$ cat src/rtl/riscv_pkg.sv
// Shared fetch-path definitions.
//   XLEN           : pc / instruction width
//   NOP_INSTR      : addi x0,x0,0, presented to decode when nothing is valid
//   DISCARD_CYCLES : responses dropped after a flush (imem latency)
//   fetch_entry_t  : one buffered {pc, instr} pair
//   occ_state_t    : queue occupancy class
package riscv_pkg;
  localparam int XLEN = 32;
  localparam logic [XLEN-1:0] NOP_INSTR = 32'h0000_0013;
  localparam int DISCARD_CYCLES = 1;

  typedef struct packed {
    logic [XLEN-1:0] pc;
    logic [XLEN-1:0] instr;
  } fetch_entry_t;

  typedef enum logic [1:0] {
    OCC_EMPTY   = 2'd0,
    OCC_PARTIAL = 2'd1,
    OCC_FULL    = 2'd2
  } occ_state_t;
endpackage

$ cat src/rtl/fq_storage.sv
// DEPTH-entry register file for the fetch queue.
//   clk_i   : clock, rising edge
//   we_i    : write enable
//   waddr_i : write index
//   wdata_i : entry to write
//   raddr_i : read index (asynchronous read)
//   rdata_o : entry at raddr_i
// Storage is deliberately not reset; validity is tracked by the owner.
module fq_storage
  import riscv_pkg::*;
#(
  parameter int DEPTH = 2,
  parameter int PW    = $clog2(DEPTH)
) (
  input  logic          clk_i,
  input  logic          we_i,
  input  logic [PW-1:0] waddr_i,
  input  fetch_entry_t  wdata_i,
  input  logic [PW-1:0] raddr_i,
  output fetch_entry_t  rdata_o
);
  fetch_entry_t mem_q [DEPTH];

  always_ff @(posedge clk_i) begin
    if (we_i) mem_q[waddr_i] <= wdata_i;
  end

  assign rdata_o = mem_q[raddr_i];
endmodule

$ cat src/rtl/fetch_queue.sv
// Instruction fetch queue between imem and the IF/ID register.
//   clk_i, rst_i        : clock (rising), async active-high reset
//   flush_i             : branch|jump flush; empties queue, opens discard window
//   fetch_valid_i/pc/instr, fetch_ready_o : imem response side
//   dec_valid_o/pc/instr, dec_ready_i     : decode side, first-word fall-through
//   count_o             : occupancy
module fetch_queue
  import riscv_pkg::*;
#(
  parameter int DEPTH = 2,
  parameter int PW    = $clog2(DEPTH),
  parameter int CW    = $clog2(DEPTH) + 1
) (
  input  logic            clk_i,
  input  logic            rst_i,
  input  logic            flush_i,
  input  logic            fetch_valid_i,
  input  logic [XLEN-1:0] fetch_pc_i,
  input  logic [XLEN-1:0] fetch_instr_i,
  output logic            fetch_ready_o,
  output logic            dec_valid_o,
  output logic [XLEN-1:0] dec_pc_o,
  output logic [XLEN-1:0] dec_instr_o,
  input  logic            dec_ready_i,
  output logic [CW-1:0]   count_o
);
  logic [PW-1:0] wr_ptr_q, wr_ptr_d;
  logic [PW-1:0] rd_ptr_q, rd_ptr_d;
  logic [CW-1:0] count_q, count_d;
  logic          discard_q, discard_d;
  occ_state_t    occ_q, occ_d;
  fetch_entry_t  wr_entry, rd_entry;
  logic          push, pop;

  // Ready is from registered occupancy only: no pass-through when full.
  assign fetch_ready_o = (count_q != CW'(DEPTH));
  assign dec_valid_o   = (occ_q != OCC_EMPTY);

  // Responses arriving in the discard window belong to the flushed path.
  assign push = fetch_valid_i & fetch_ready_o & ~flush_i & ~discard_q;
  assign pop  = dec_valid_o & dec_ready_i & ~flush_i;

  assign wr_entry.pc    = fetch_pc_i;
  assign wr_entry.instr = fetch_instr_i;

  fq_storage #(.DEPTH(DEPTH), .PW(PW)) u_storage (
    .clk_i   (clk_i),
    .we_i    (push),
    .waddr_i (wr_ptr_q),
    .wdata_i (wr_entry),
    .raddr_i (rd_ptr_q),
    .rdata_o (rd_entry)
  );

  assign dec_pc_o    = dec_valid_o ? rd_entry.pc    : '0;
  assign dec_instr_o = dec_valid_o ? rd_entry.instr : NOP_INSTR;
  assign count_o     = count_q;

  // Pointer / count / discard next state.
  always_comb begin
    wr_ptr_d  = wr_ptr_q;
    rd_ptr_d  = rd_ptr_q;
    count_d   = count_q;
    discard_d = 1'b0;
    if (flush_i) begin
      wr_ptr_d  = '0;
      rd_ptr_d  = '0;
      count_d   = '0;
      discard_d = (DISCARD_CYCLES != 0);
    end else begin
      if (push) wr_ptr_d = wr_ptr_q + PW'(1);
      if (pop)  rd_ptr_d = rd_ptr_q + PW'(1);
      if (push && !pop)      count_d = count_q + CW'(1);
      else if (pop && !push) count_d = count_q - CW'(1);
    end
  end

  // Occupancy class moves by one step per cycle, or straight to EMPTY on flush.
  always_comb begin
    occ_d = occ_q;
    if (flush_i) begin
      occ_d = OCC_EMPTY;
    end else begin
      case (occ_q)
        OCC_EMPTY:   if (push) occ_d = (DEPTH == 1) ? OCC_FULL : OCC_PARTIAL;
        OCC_PARTIAL: begin
          if (push && !pop && count_q == CW'(DEPTH - 1)) occ_d = OCC_FULL;
          else if (pop && !push && count_q == CW'(1))    occ_d = OCC_EMPTY;
        end
        OCC_FULL:    if (pop) occ_d = (DEPTH == 1) ? OCC_EMPTY : OCC_PARTIAL;
        default:     occ_d = OCC_EMPTY;
      endcase
    end
  end

  always_ff @(posedge clk_i or posedge rst_i) begin
    if (rst_i) begin
      wr_ptr_q  <= '0;
      rd_ptr_q  <= '0;
      count_q   <= '0;
      discard_q <= 1'b0;
      occ_q     <= OCC_EMPTY;
    end else begin
      wr_ptr_q  <= wr_ptr_d;
      rd_ptr_q  <= rd_ptr_d;
      count_q   <= count_d;
      discard_q <= discard_d;
      occ_q     <= occ_d;
    end
  end
endmodule

$ cat config.mk
export PLATFORM = ihp-sg13g2
export DESIGN_NAME = fetch_queue
export DESIGN_NICKNAME = d
export VERILOG_FILES = /design/src/rtl/riscv_pkg.sv /design/src/rtl/fq_storage.sv /design/src/rtl/fetch_queue.sv
export SDC_FILE = /design/constraint.sdc
export NUM_CORES = 1
export LEC_CHECK = 0
export ABC_AREA = 0
export ABC_CLOCK_PERIOD_IN_PS = 1410
export BUFFER_PORTS_ARGS = -buffer_cell sg13g2_buf_1
export CAP_MARGIN = 20
export CORE_UTILIZATION = 55
export CTS_CLUSTER_SIZE = 5
export DETAILED_ROUTE_END_ITERATION = 8
export PLACE_DENSITY = 0.81
export SYNTH_ARGS = -nofsm -noshare
export SYNTH_HDL_FRONTEND = slang
export SYNTH_SLANG_ARGS = --single-unit
$ cat constraint.sdc
create_clock -name clk_i -period 1.41 [get_ports clk_i]
set_input_delay 0.141 -clock clk_i [delete_from_list [all_inputs] [get_ports clk_i]]
set_output_delay 0.141 -clock clk_i [all_outputs]
set_load 0.02 [all_outputs]
Word-level counts from Yosys, hierarchy flattened
Memories as Yosys holds them, arrays and structs flattened.
Cells that the tools add are included.
- flip-flop bits (word level): 7
- memory bits (writable): 128
- input port bits: 69
- output and inout bits: 68
- word-level logic and storage cells: 54
- memories: 1
- memories (memory ; depth ; bits a word ; read ports ; clocked after Yosys merged registers in ; write ports ; line ; source):
    u_storage.mem_q ; 2 ; 64 ; 1 ; 0 ; 1 ; fq_storage.sv:22 ; fetch_entry_t mem_q [DEPTH];
- add/subtract/negate cells: 4
- equal/unequal tests: 7
- multiplexer cells: 18
- bitwise gates (word level): 7
- reduce and logical (&&, ||, !) cells: 12
- operators with widths (operator ; number):
    32-bit 2-to-1 mux ; 2
    2-bit 2-to-1 mux ; 8
    1-bit 2-to-1 mux ; 7
    3-bit inequality test (second input constant) ; 2
    2-bit case mux with 3 select lines ; 1
    2-bit nonzero test ; 3
    1-bit bitwise AND ; 5
    2-bit by 1-bit equality test with 1-bit output (second input constant) ; 2
    1-bit logical AND ; 4
    4-bit inequality test (second input constant) ; 1
    3-bit AND reduction ; 1
    3-bit nonzero test ; 1
    1-bit adder (second input constant) ; 2
    2-bit by 1-bit adder with 2-bit output (second input constant) ; 1
    2-bit equality test (second input constant) ; 1
    1-bit zero test ; 2
    2-bit zero test ; 1
    2-bit inequality test (second input constant) ; 1
    1-bit NOT ; 2
    2-bit by 1-bit subtractor with 2-bit output (second input constant) ; 1

Longest topological paths before layout
Gate-level depths: netlist of the first run.
- depth in word-level cells: 11
- mapped depth: 6
- depth with buffers taken out: 4

Hierarchy
Synthesis of the first run repeated with hierarchy kept, for this count alone.
- cell total of the unflattened synthesis: 455
- area, all modules: 11692.0 µm²
- modules (own cells, without submodules) (module ; instances ; cells each ; area an instance (µm²) ; sequential area each (µm²)):
    fq_storage ; 1 ; 344 ; 10385.6 ; 6270.6
    fetch_queue ; 1 ; 111 ; 1306.3 ; 342.9

Worst setup path before layout of the first run
No wires, ideal clock.
- path type: register -> register
- start point: reg count_q[0] (netlist: count_o[0])
- end point: mem u_storage.mem_q[0][56] (netlist name)
- library setup time: 0.123 ns
- data arrival time: 1.048 ns
- data required time: 1.287 ns
- slack: 0.239 ns
- cell stages (with the launch flop): 7
- buffers on the path: 2
- clock period less this slack: 1.171 ns
- cells stage by stage: dfrbpq_1 -> nand2b_1 -> nand2_2 -> nor3_2 -> buf_8 -> buf_16 -> mux2_2
- longest elaborated chain between the ends: 6
- RTL lines (what ; line ; source):
    start: declaration ; fetch_queue.sv:29 ; logic [CW-1:0] count_q, count_d;
    start signal: assignment ; fetch_queue.sv:106 ; count_q <= count_d;
    2-bit inequality test ; fetch_queue.sv:36 ; assign fetch_ready_o = (count_q != CW'(DEPTH));
    via fetch_ready_o ; fetch_queue.sv:20 ; output logic fetch_ready_o,
    1-bit bitwise AND (3 in series) ; fetch_queue.sv:40 ; assign push = fetch_valid_i & fetch_ready_o & ~flush_i & ~discard_q;
    1-bit 2-to-1 mux ; fq_storage.sv:25 ; if (we_i) mem_q[waddr_i] <= wdata_i;
    1-bit 2-to-1 mux (implied by the code) ; fq_storage.sv:25 ;
    end: declaration ; fq_storage.sv:22 ;
The timed path passes the listed nets, and every way through them passes these cells.

Worst setup path after layout of the first run
- start point: reg rd_ptr_q
- end point: out dec_instr_o[13]
- longest elaborated chain between the ends: 2
- RTL lines (what ; line ; source):
    start: declaration ; fetch_queue.sv:28 ; logic [PW-1:0] rd_ptr_q, rd_ptr_d;
    start signal: assignment ; fetch_queue.sv:105 ; rd_ptr_q <= rd_ptr_d;
    memory read 2 x 64 bit ; - ;
    32-bit 2-to-1 mux ; fetch_queue.sv:56 ; assign dec_instr_o = dec_valid_o ? rd_entry.instr : NOP_INSTR;
    end: declaration ; fetch_queue.sv:23 ; output logic [XLEN-1:0] dec_instr_o,
No other way between the ends.

==> results of run 1 <==
==> metrics by stage <==
step / hold slack [ns] / instance area [µm²]
4_1_cts: 0.00307 / 16200
5_1_grt: 0.00197 / 16400
6_report: 0.0176 / 16400
2_1_floorplan: 0.173 / 12800
3_3_place_gp: 0.308 / 13600
3_5_place_dp: 0.310 / 13600
==> path summary, 6_finish.rpt <==
check,start,to,slack (ns)
max,rd_ptr_q,dec_instr_o[13],0.08
min,fetch_pc_i[21],u_storage.mem_q[0][53],0.02
max reg2reg,count_o[0],u_storage.mem_q[1][20],0.12
min reg2reg,u_storage.mem_q[0][0],u_storage.mem_q[0][0],0.32
max in group asynchronous,rst_i,count_o[1],1.26
min in group asynchronous,rst_i,discard_q,0.13
==> state kept, by name, indices dropped and copies added (netlist names) <==
name             flops
wr_ptr_q             1
count_o              2
u_storage.mem_q    128
discard_q            1
occ_q                2
rd_ptr_q             1
==> Yosys cell counts <==
library cell and instances:
dfrbpq_1 135, mux2_2 104, nand2_1 65, nand2b_1 65
a21oi_1 61, mux2_1 26, buf_1 24, buf_16 12
nor2_1 7, inv_1 5, nor3_1 4, nand3_1 3
and2_1 2, buf_8 2, nor3_2 2, xor2_1 2
a21o_1 1, a221oi_1 1, a22oi_1 1, and3_1 1
nand2_2 1, nor2b_2 1, nor4_1 1, o21ai_1 1
tiehi 1, xnor2_1 1
==> logic make-up after synthesis <==
group | Yosys count | synth area share (%)
AO/OA/AOI/OAI | 65 | 5.06
XOR/XNOR | 3 | 0.367
flip-flops | 135 | 55.7
multiplexers | 130 | 21.4
other | 1 | 0.0611
buffers and inverters | 43 | 6.67
AND/OR/NAND/NOR | 152 | 10.7
==> power by group through the flow <==
| stage | sequential (mW) | combinational [mW] | clock [mW] |
|---|---|---|---|
| after detailed placement | 7.08 | 1.59 | 0 |
| after floorplan | 6.93 | 1.28 | 0 |
| after global placement | 7.03 | 1.52 | 0 |
| after CTS | 7.05 | 1.71 | 4.78 |
| final | 7.06 | 1.78 | 4.75 |
| after global routing | 7.14 | 1.93 | 4.99 |
==> cell usage in the layout (no fill, tap or decap), drive strengths merged <==
master / instances
buf: 249
dfrbpq: 135
mux2: 130
tiehi: 128
nand2: 66
nand2b: 65
a21oi: 61
dlygate4sd3: 60
inv: 12
nor2: 7
nor3: 6
nand3: 3
and2: 2
xor2: 2
nor2b: 1
a22oi: 1
o21ai: 1
and3: 1
nor4: 1
xnor2: 1
a21o: 1
a221oi: 1
==> layout make-up <==
| type | instances | area (µm²) | share of cell area [%] |
|---|---|---|---|
| sequential | 135 | 6620 | 40.4 |
| inverter | 5 | 29.0 | 0.177 |
| timing repair buffer | 260 | 2750 | 16.8 |
| multi-input combinational | 350 | 4490 | 27.5 |
| clock inverter | 7 | 38.1 | 0.233 |
| tie | 128 | 929 | 5.68 |
| clock buffer | 49 | 1500 | 9.19 |
==> per-layer routing <==
| layer | vias up | wire length [µm] | share of wire [%] |
|---|---|---|---|
| Metal5 | - | 21 | 0.088 |
| Metal4 | 2 | 408 | 1.7 |
| Metal3 | 69 | 9640 | 41 |
| Metal2 | 2274 | 13700 | 58 |
| Metal1 | 2585 | - | - |
==> critical path, cell delays in order, from the launching register on <==
cell and delay [ns]:
dfrbpq_2 0.20, buf_8 0.09, buf_2 0.10, buf_4 0.10, nand2b_1 0.10, a21oi_1 0.10, buf_1 0.14
==> timing repair <==
action                     in CTS  in global routing
hold endpoints to repair      106                  3
setup buffers                   0                  0
resized for setup              17                 48
pin swaps                       0                  1
setup endpoints to repair      35                 57
hold buffers                   58                  2
cloned                          0                  0
==> out/qor.csv, run 1 <==
stage,metric,value,unit
status,status,"finished, violations left",
status,violations,max-fanout violations,
worst_hold_path,min_path_type,in2reg,
power,p_seq_share,52.0,%
global_route,metal3_usage,14.1,%
floorplan,die_w,182,µm
yosys,yosysUniqueCellTypes,26,
yosys,yosys.area.top_type_share,55.7,%
yosys,yosysSeqAreaShare,55.7,%
power,pwr-share-clk,35.0,%
routing,routed_wirelength,23.8,mm
routing,vias,4930,
final_layout,utilization,77.8,%
global_route,metal2_usage,26.3,%
clock_network,clk_pin_slew_worst_paths,0.02,ns
floorplan,io_pins,137,
sta,maxSlewViolCount,0,
yosys,ys_ff_latch,135,
routing,wl_per_cell,25.4,µm
sta,max_slew_margin,87.6,%
setup_path,end_kind,output pin,
sta,rsz0062_at_grt,true,
power,pwr-share-comb,13.1,%
global_route,grt_usage,9.78,%
final_layout,antenna_cells,0,
yosys,yosys_warnings,1,
sta,final_hold_viol_count,0,
setup_path,reg2reg_depth,6,
clock_network,cts_sinks,135,
floorplan,start_util,56.5,%
sta,setup_ws,0.0782,ns
yosys,synth.largest_area_cell,dfrbpq_1,
routing,vias_per_cell,5.28,
setup_path,worstSetupStartpointType,flop,
place,place_ws,0.0915,ns
final_layout,stdcell_count,934,
setup_path,crit_required,1.27,ns
global_route,grt_overflow,0,
sta,setup_viol,0,
sta,drv_fanout,1,
floorplan,design.core.area,0.0210,mm²
global_route,busiest_layer,Metal2,
setup_path,worstPathArrival,1.19,ns
setup_path,critPathMaxFanout,8,
sta,min_period,1.33,ns
global_route,grt_pass1_wl,37.1,mm
global_route,antenna_found_initial,0,
power,cellPowerDensity,830,mW/mm²
power,vdd_drop_max,15100,µV
sta,finClkSkew,0.00567,ns
floorplan,nWellTaps,0,
yosys,syn_area,0.0119,mm²
flow_run,cap_viol_max_count,0,
power,p_leak,453,nW
clock_network,cts_tree,built,
clock_network,cts_max_path_buffers,3,
power,finalPower,13.6,mW
power,internal_power,11.1,mW
place,dp.cells,818,
yosys,syn-mean-instance-area,22.5,µm²
global_route,grt_pass1_vias,5415,
place,dp_hpwl,16.7,mm
clock_network,h-tree-depth,5,
final_layout,fin_nets,998,
yosys,synth_area_leaders,"dfrbpq_1, mux2_2, nand2b_1",
sta,tns,0,ns
place,place_congestion,0.527,
global_route,grt_max_degree,17,
floorplan,dieArea,0.0331,mm²
routing,firstDrtPassIters,4,
sta,finalCritPeriodShare,94.5,%
routing,postRouteAntennaNets,0,
worst_hold_path,min_path_cells,2,
final_layout,num-fill-cells,758,
clock_network,worstSkewPairLatency,0.37,ns
final_layout,area_growth,37.7,%
yosys,postSynthCellCount,529,
sta,worst_pin_slew,0.312,ns
routing,drt-initial-drc-count,203,
setup_path,path_class,reg2out,
power,p_switching,2.46,mW
power,swShare,18.1,%
floorplan,die_y,182,µm
clock_network,cts_buffers,49,
floorplan,num_rows,38,
global_route,globalRoutemetal4Util,0.0679,%
place,numPortBuffers,136,
sta,max_freq,751,MHz
routing,drc,0,
final_layout,drive_gt1_share,24.7,%
clock_network,clock-root-buffer,buf_8,
(Power assumes the default switching activity.)
==> run 2: changes to the inputs <==
--- a/config.mk
+++ b/config.mk
@@ -6,7 +6,7 @@
 export NUM_CORES = 1
 export LEC_CHECK = 0
 export ABC_AREA = 0
-export ABC_CLOCK_PERIOD_IN_PS = 1410
+export ABC_CLOCK_PERIOD_IN_PS = 1300
 export BUFFER_PORTS_ARGS = -buffer_cell sg13g2_buf_1
 export CAP_MARGIN = 20
 export CORE_UTILIZATION = 55
==> constraint.sdc (replaced) <==
create_clock -name clk_i -period 1.3 [get_ports clk_i]
set_input_delay 0.13 -clock clk_i [delete_from_list [all_inputs] [get_ports clk_i]]
set_output_delay 0.13 -clock clk_i [all_outputs]
set_load 0.02 [all_outputs]
==> out/qor.csv, run 2 (synthesis gave the netlist of run 1 again) <==
stage,metric,value,unit,change
status,status,"finished, violations left",,unchanged
status,violations,max-fanout violations,,unchanged
sta,setup_ws,0.0158,ns,was 0.0782 ns
routing,wl_metal2,14.6,mm,was 13.7 mm
final_layout,multi_input_area,0.00461,mm²,was 0.00449 mm²
routing,wl_per_cell,27.3,µm,was 25.4 µm
place,dp_hpwl,16.9,mm,was 16.7 mm
final_layout,mostFrequentLayoutCell,dfrbpq_1,,unchanged
floorplan,io_pins,137,,unchanged
setup_path,critPathMaxFanout,8,,unchanged
final_layout,postLayoutCellArea,0.0170,mm²,was 0.0164 mm²
sta,max_freq,779,MHz,
final_layout,largest_reg_flops,128,,unchanged
sta,finalCritPeriodShare,98.8,%,
floorplan,nWellTaps,0,,unchanged
routing,firstDrtPassIters,5,,was 4
setup_path,path_class,reg2out,,unchanged
routing,wl_metal4,938,µm,was 408 µm
clock_network,cts_buffers,49,,unchanged
clock_network,worstSkewPairLatency,0.36,ns,was 0.37 ns
power,p_leak,435,nW,was 453 nW
routing,vias,5124,,"was 4,930"
routing,dr_wl_metal3,9.99,mm,was 9.64 mm
floorplan,die_y,182,µm,unchanged
setup_path,worstSetupStartpointType,flop,,unchanged
global_route,grt_usage,9.85,%,was 9.78%
final_layout,antenna_cells,0,,unchanged
power,cellPowerDensity,880,mW/mm²,was 830 mW/mm²
routing,routed_wirelength,25.6,mm,was 23.8 mm
final_layout,final_cell_mix,"dfrbpq_1, tiehi, mux2_2, buf_1, buf_8",,"was dfrbpq_1, buf_1, tiehi, mux2_2, nand2_1"
final_layout,top_register,u_storage.mem_q,,unchanged
place,post_dp_cell_area,0.0136,mm²,about the same
global_route,grt_pass1_vias,5439,,"was 5,415"
sta,max_slew_margin,88.5,%,was 87.6%
sta,holdWs,0.0175,ns,was 0.0176 ns
place,place_ws,-0.00762,ns,was 0.0915 ns
setup_path,crit_required,1.17,ns,was 1.27 ns
floorplan,dieArea,0.0331,mm²,unchanged
sta,finClkSkew,0.00765,ns,was 0.00567 ns
routing,postRouteAntennaNets,0,,unchanged
worst_hold_path,min_path_type,in2reg,,unchanged
setup_path,end_kind,output pin,,unchanged
sta,rsz0062_at_grt,true,,unchanged
place,place_congestion,0.538,,was 0.527
sta,worst_pin_slew,0.290,ns,was 0.312 ns
clock_network,cts_tree,built,,unchanged
clock_network,cts_sinks,135,,unchanged
final_layout,utilization,81.0,%,was 77.8%
floorplan,num_rows,38,,unchanged
floorplan,start_util,56.5,%,unchanged
final_layout,fin_nets,999,,was 998
sta,setup_viol,0,,unchanged
clock_network,clk_pin_slew_worst_paths,0.03,ns,was 0.02 ns
setup_path,worstPathArrival,1.15,ns,was 1.19 ns
routing,drc,0,,unchanged
flow_run,cap_viol_max_count,0,,unchanged
power,finalPower,15.0,mW,was 13.6 mW
sta,final_hold_viol_count,0,,unchanged
floorplan,design.core.area,0.0210,mm²,unchanged
global_route,antenna_found_initial,0,,unchanged
final_layout,register_area,0.00662,mm²,about the same
sta,tns,0,ns,unchanged
routing,vias_per_cell,5.48,,was 5.28
clock_network,cts_max_path_buffers,3,,unchanged
global_route,grt_pass1_wl,37.7,mm,was 37.1 mm
final_layout,drive_gt1_share,31.2,%,was 24.7%
setup_path,r2r_slack,0.06,ns,was 0.12 ns
place,numPortBuffers,136,,unchanged
final_layout,num-fill-cells,712,,was 758
final_layout,area_growth,43.4,%,was 37.7%
clock_network,clock-root-buffer,buf_8,,unchanged
global_route,grt_overflow,0,,unchanged
sta,drv_fanout,1,,unchanged
routing,drt-initial-drc-count,266,,was 203
power,vdd_drop_max,26700,µV,"was 15,100 µV"
floorplan,die_w,182,µm,unchanged
sta,maxSlewViolCount,0,,unchanged
global_route,grt_max_degree,17,,unchanged
clock_network,h-tree-depth,5,,unchanged
sta,min_period,1.28,ns,
final_layout,stdcell_count,935,,was 934
place,dp.cells,817,,was 818
-- run 2: cell types whose count changed in the layout (fill, tap and decap cells not counted), moves of 6 or more --
cell / previous run / this run
buf_1: 133 / 98
buf_8: 42 / 70
a21oi_1: 57 / 38
a21oi_2: 4 / 23
buf_2: 45 / 51
-- run 2: metal layers --
layer   up-vias  share of wire [%]  global-route usage [%]
Metal5        -                  0                       0
Metal4        0                3.7                  0.0272
Metal3      158                 39                    14.2
Metal2     2378                 57                    26.7
Metal1     2588                  -                       -
-- run 2: repair_timing --
item                                   in CTS  in global routing
hold buffers                               57                  3
resized for setup                          64                 99
setup buffers                               0                  3
setup endpoints to repair                  56                 64
endpoints found under the hold margin     105                  5
pin swaps                                   1                 17
-- run 2: critical path, cell delays in order, from the launching register on --
cell,delay (ns)
dfrbpq_2,0.20
buf_8,0.10
buf_4,0.10
buf_8,0.09
nand2b_1,0.11
a21oi_2,0.10
buf_8,0.10
-- run 2: final cells by class --
cell class,instances,area share [%]
clock inverters,7,0.224
repair buffers,261,19.4
inverters,5,0.160
clock buffers,49,8.83
flip-flops and latches,135,38.9
tie cells,128,5.45
multi-input cells,350,27.1
-- run 2: path summary, 6_finish.rpt --
| kind | startpoint | to | cells past startpoint |
|---|---|---|---|
| max | rd_ptr_q | dec_instr_o[13] | 6 |
| min | fetch_pc_i[11] | u_storage.mem_q[1][43] | 2 |
| max reg2reg | discard_q | u_storage.mem_q[1][50] | 6 |
| min reg2reg | u_storage.mem_q[0][49] | u_storage.mem_q[0][49] | 1 |
| max in group asynchronous | rst_i | count_o[1] | 2 |
| min in group asynchronous | rst_i | occ_q[0] | 2 |
-- run 2: power by group --
part / switching [mW] / total, mW / internal, mW
combinational: 0.809 / 2.14 / 1.33
clock: 1.53 / 5.18 / 3.66
sequential: 0.457 / 7.67 / 7.22
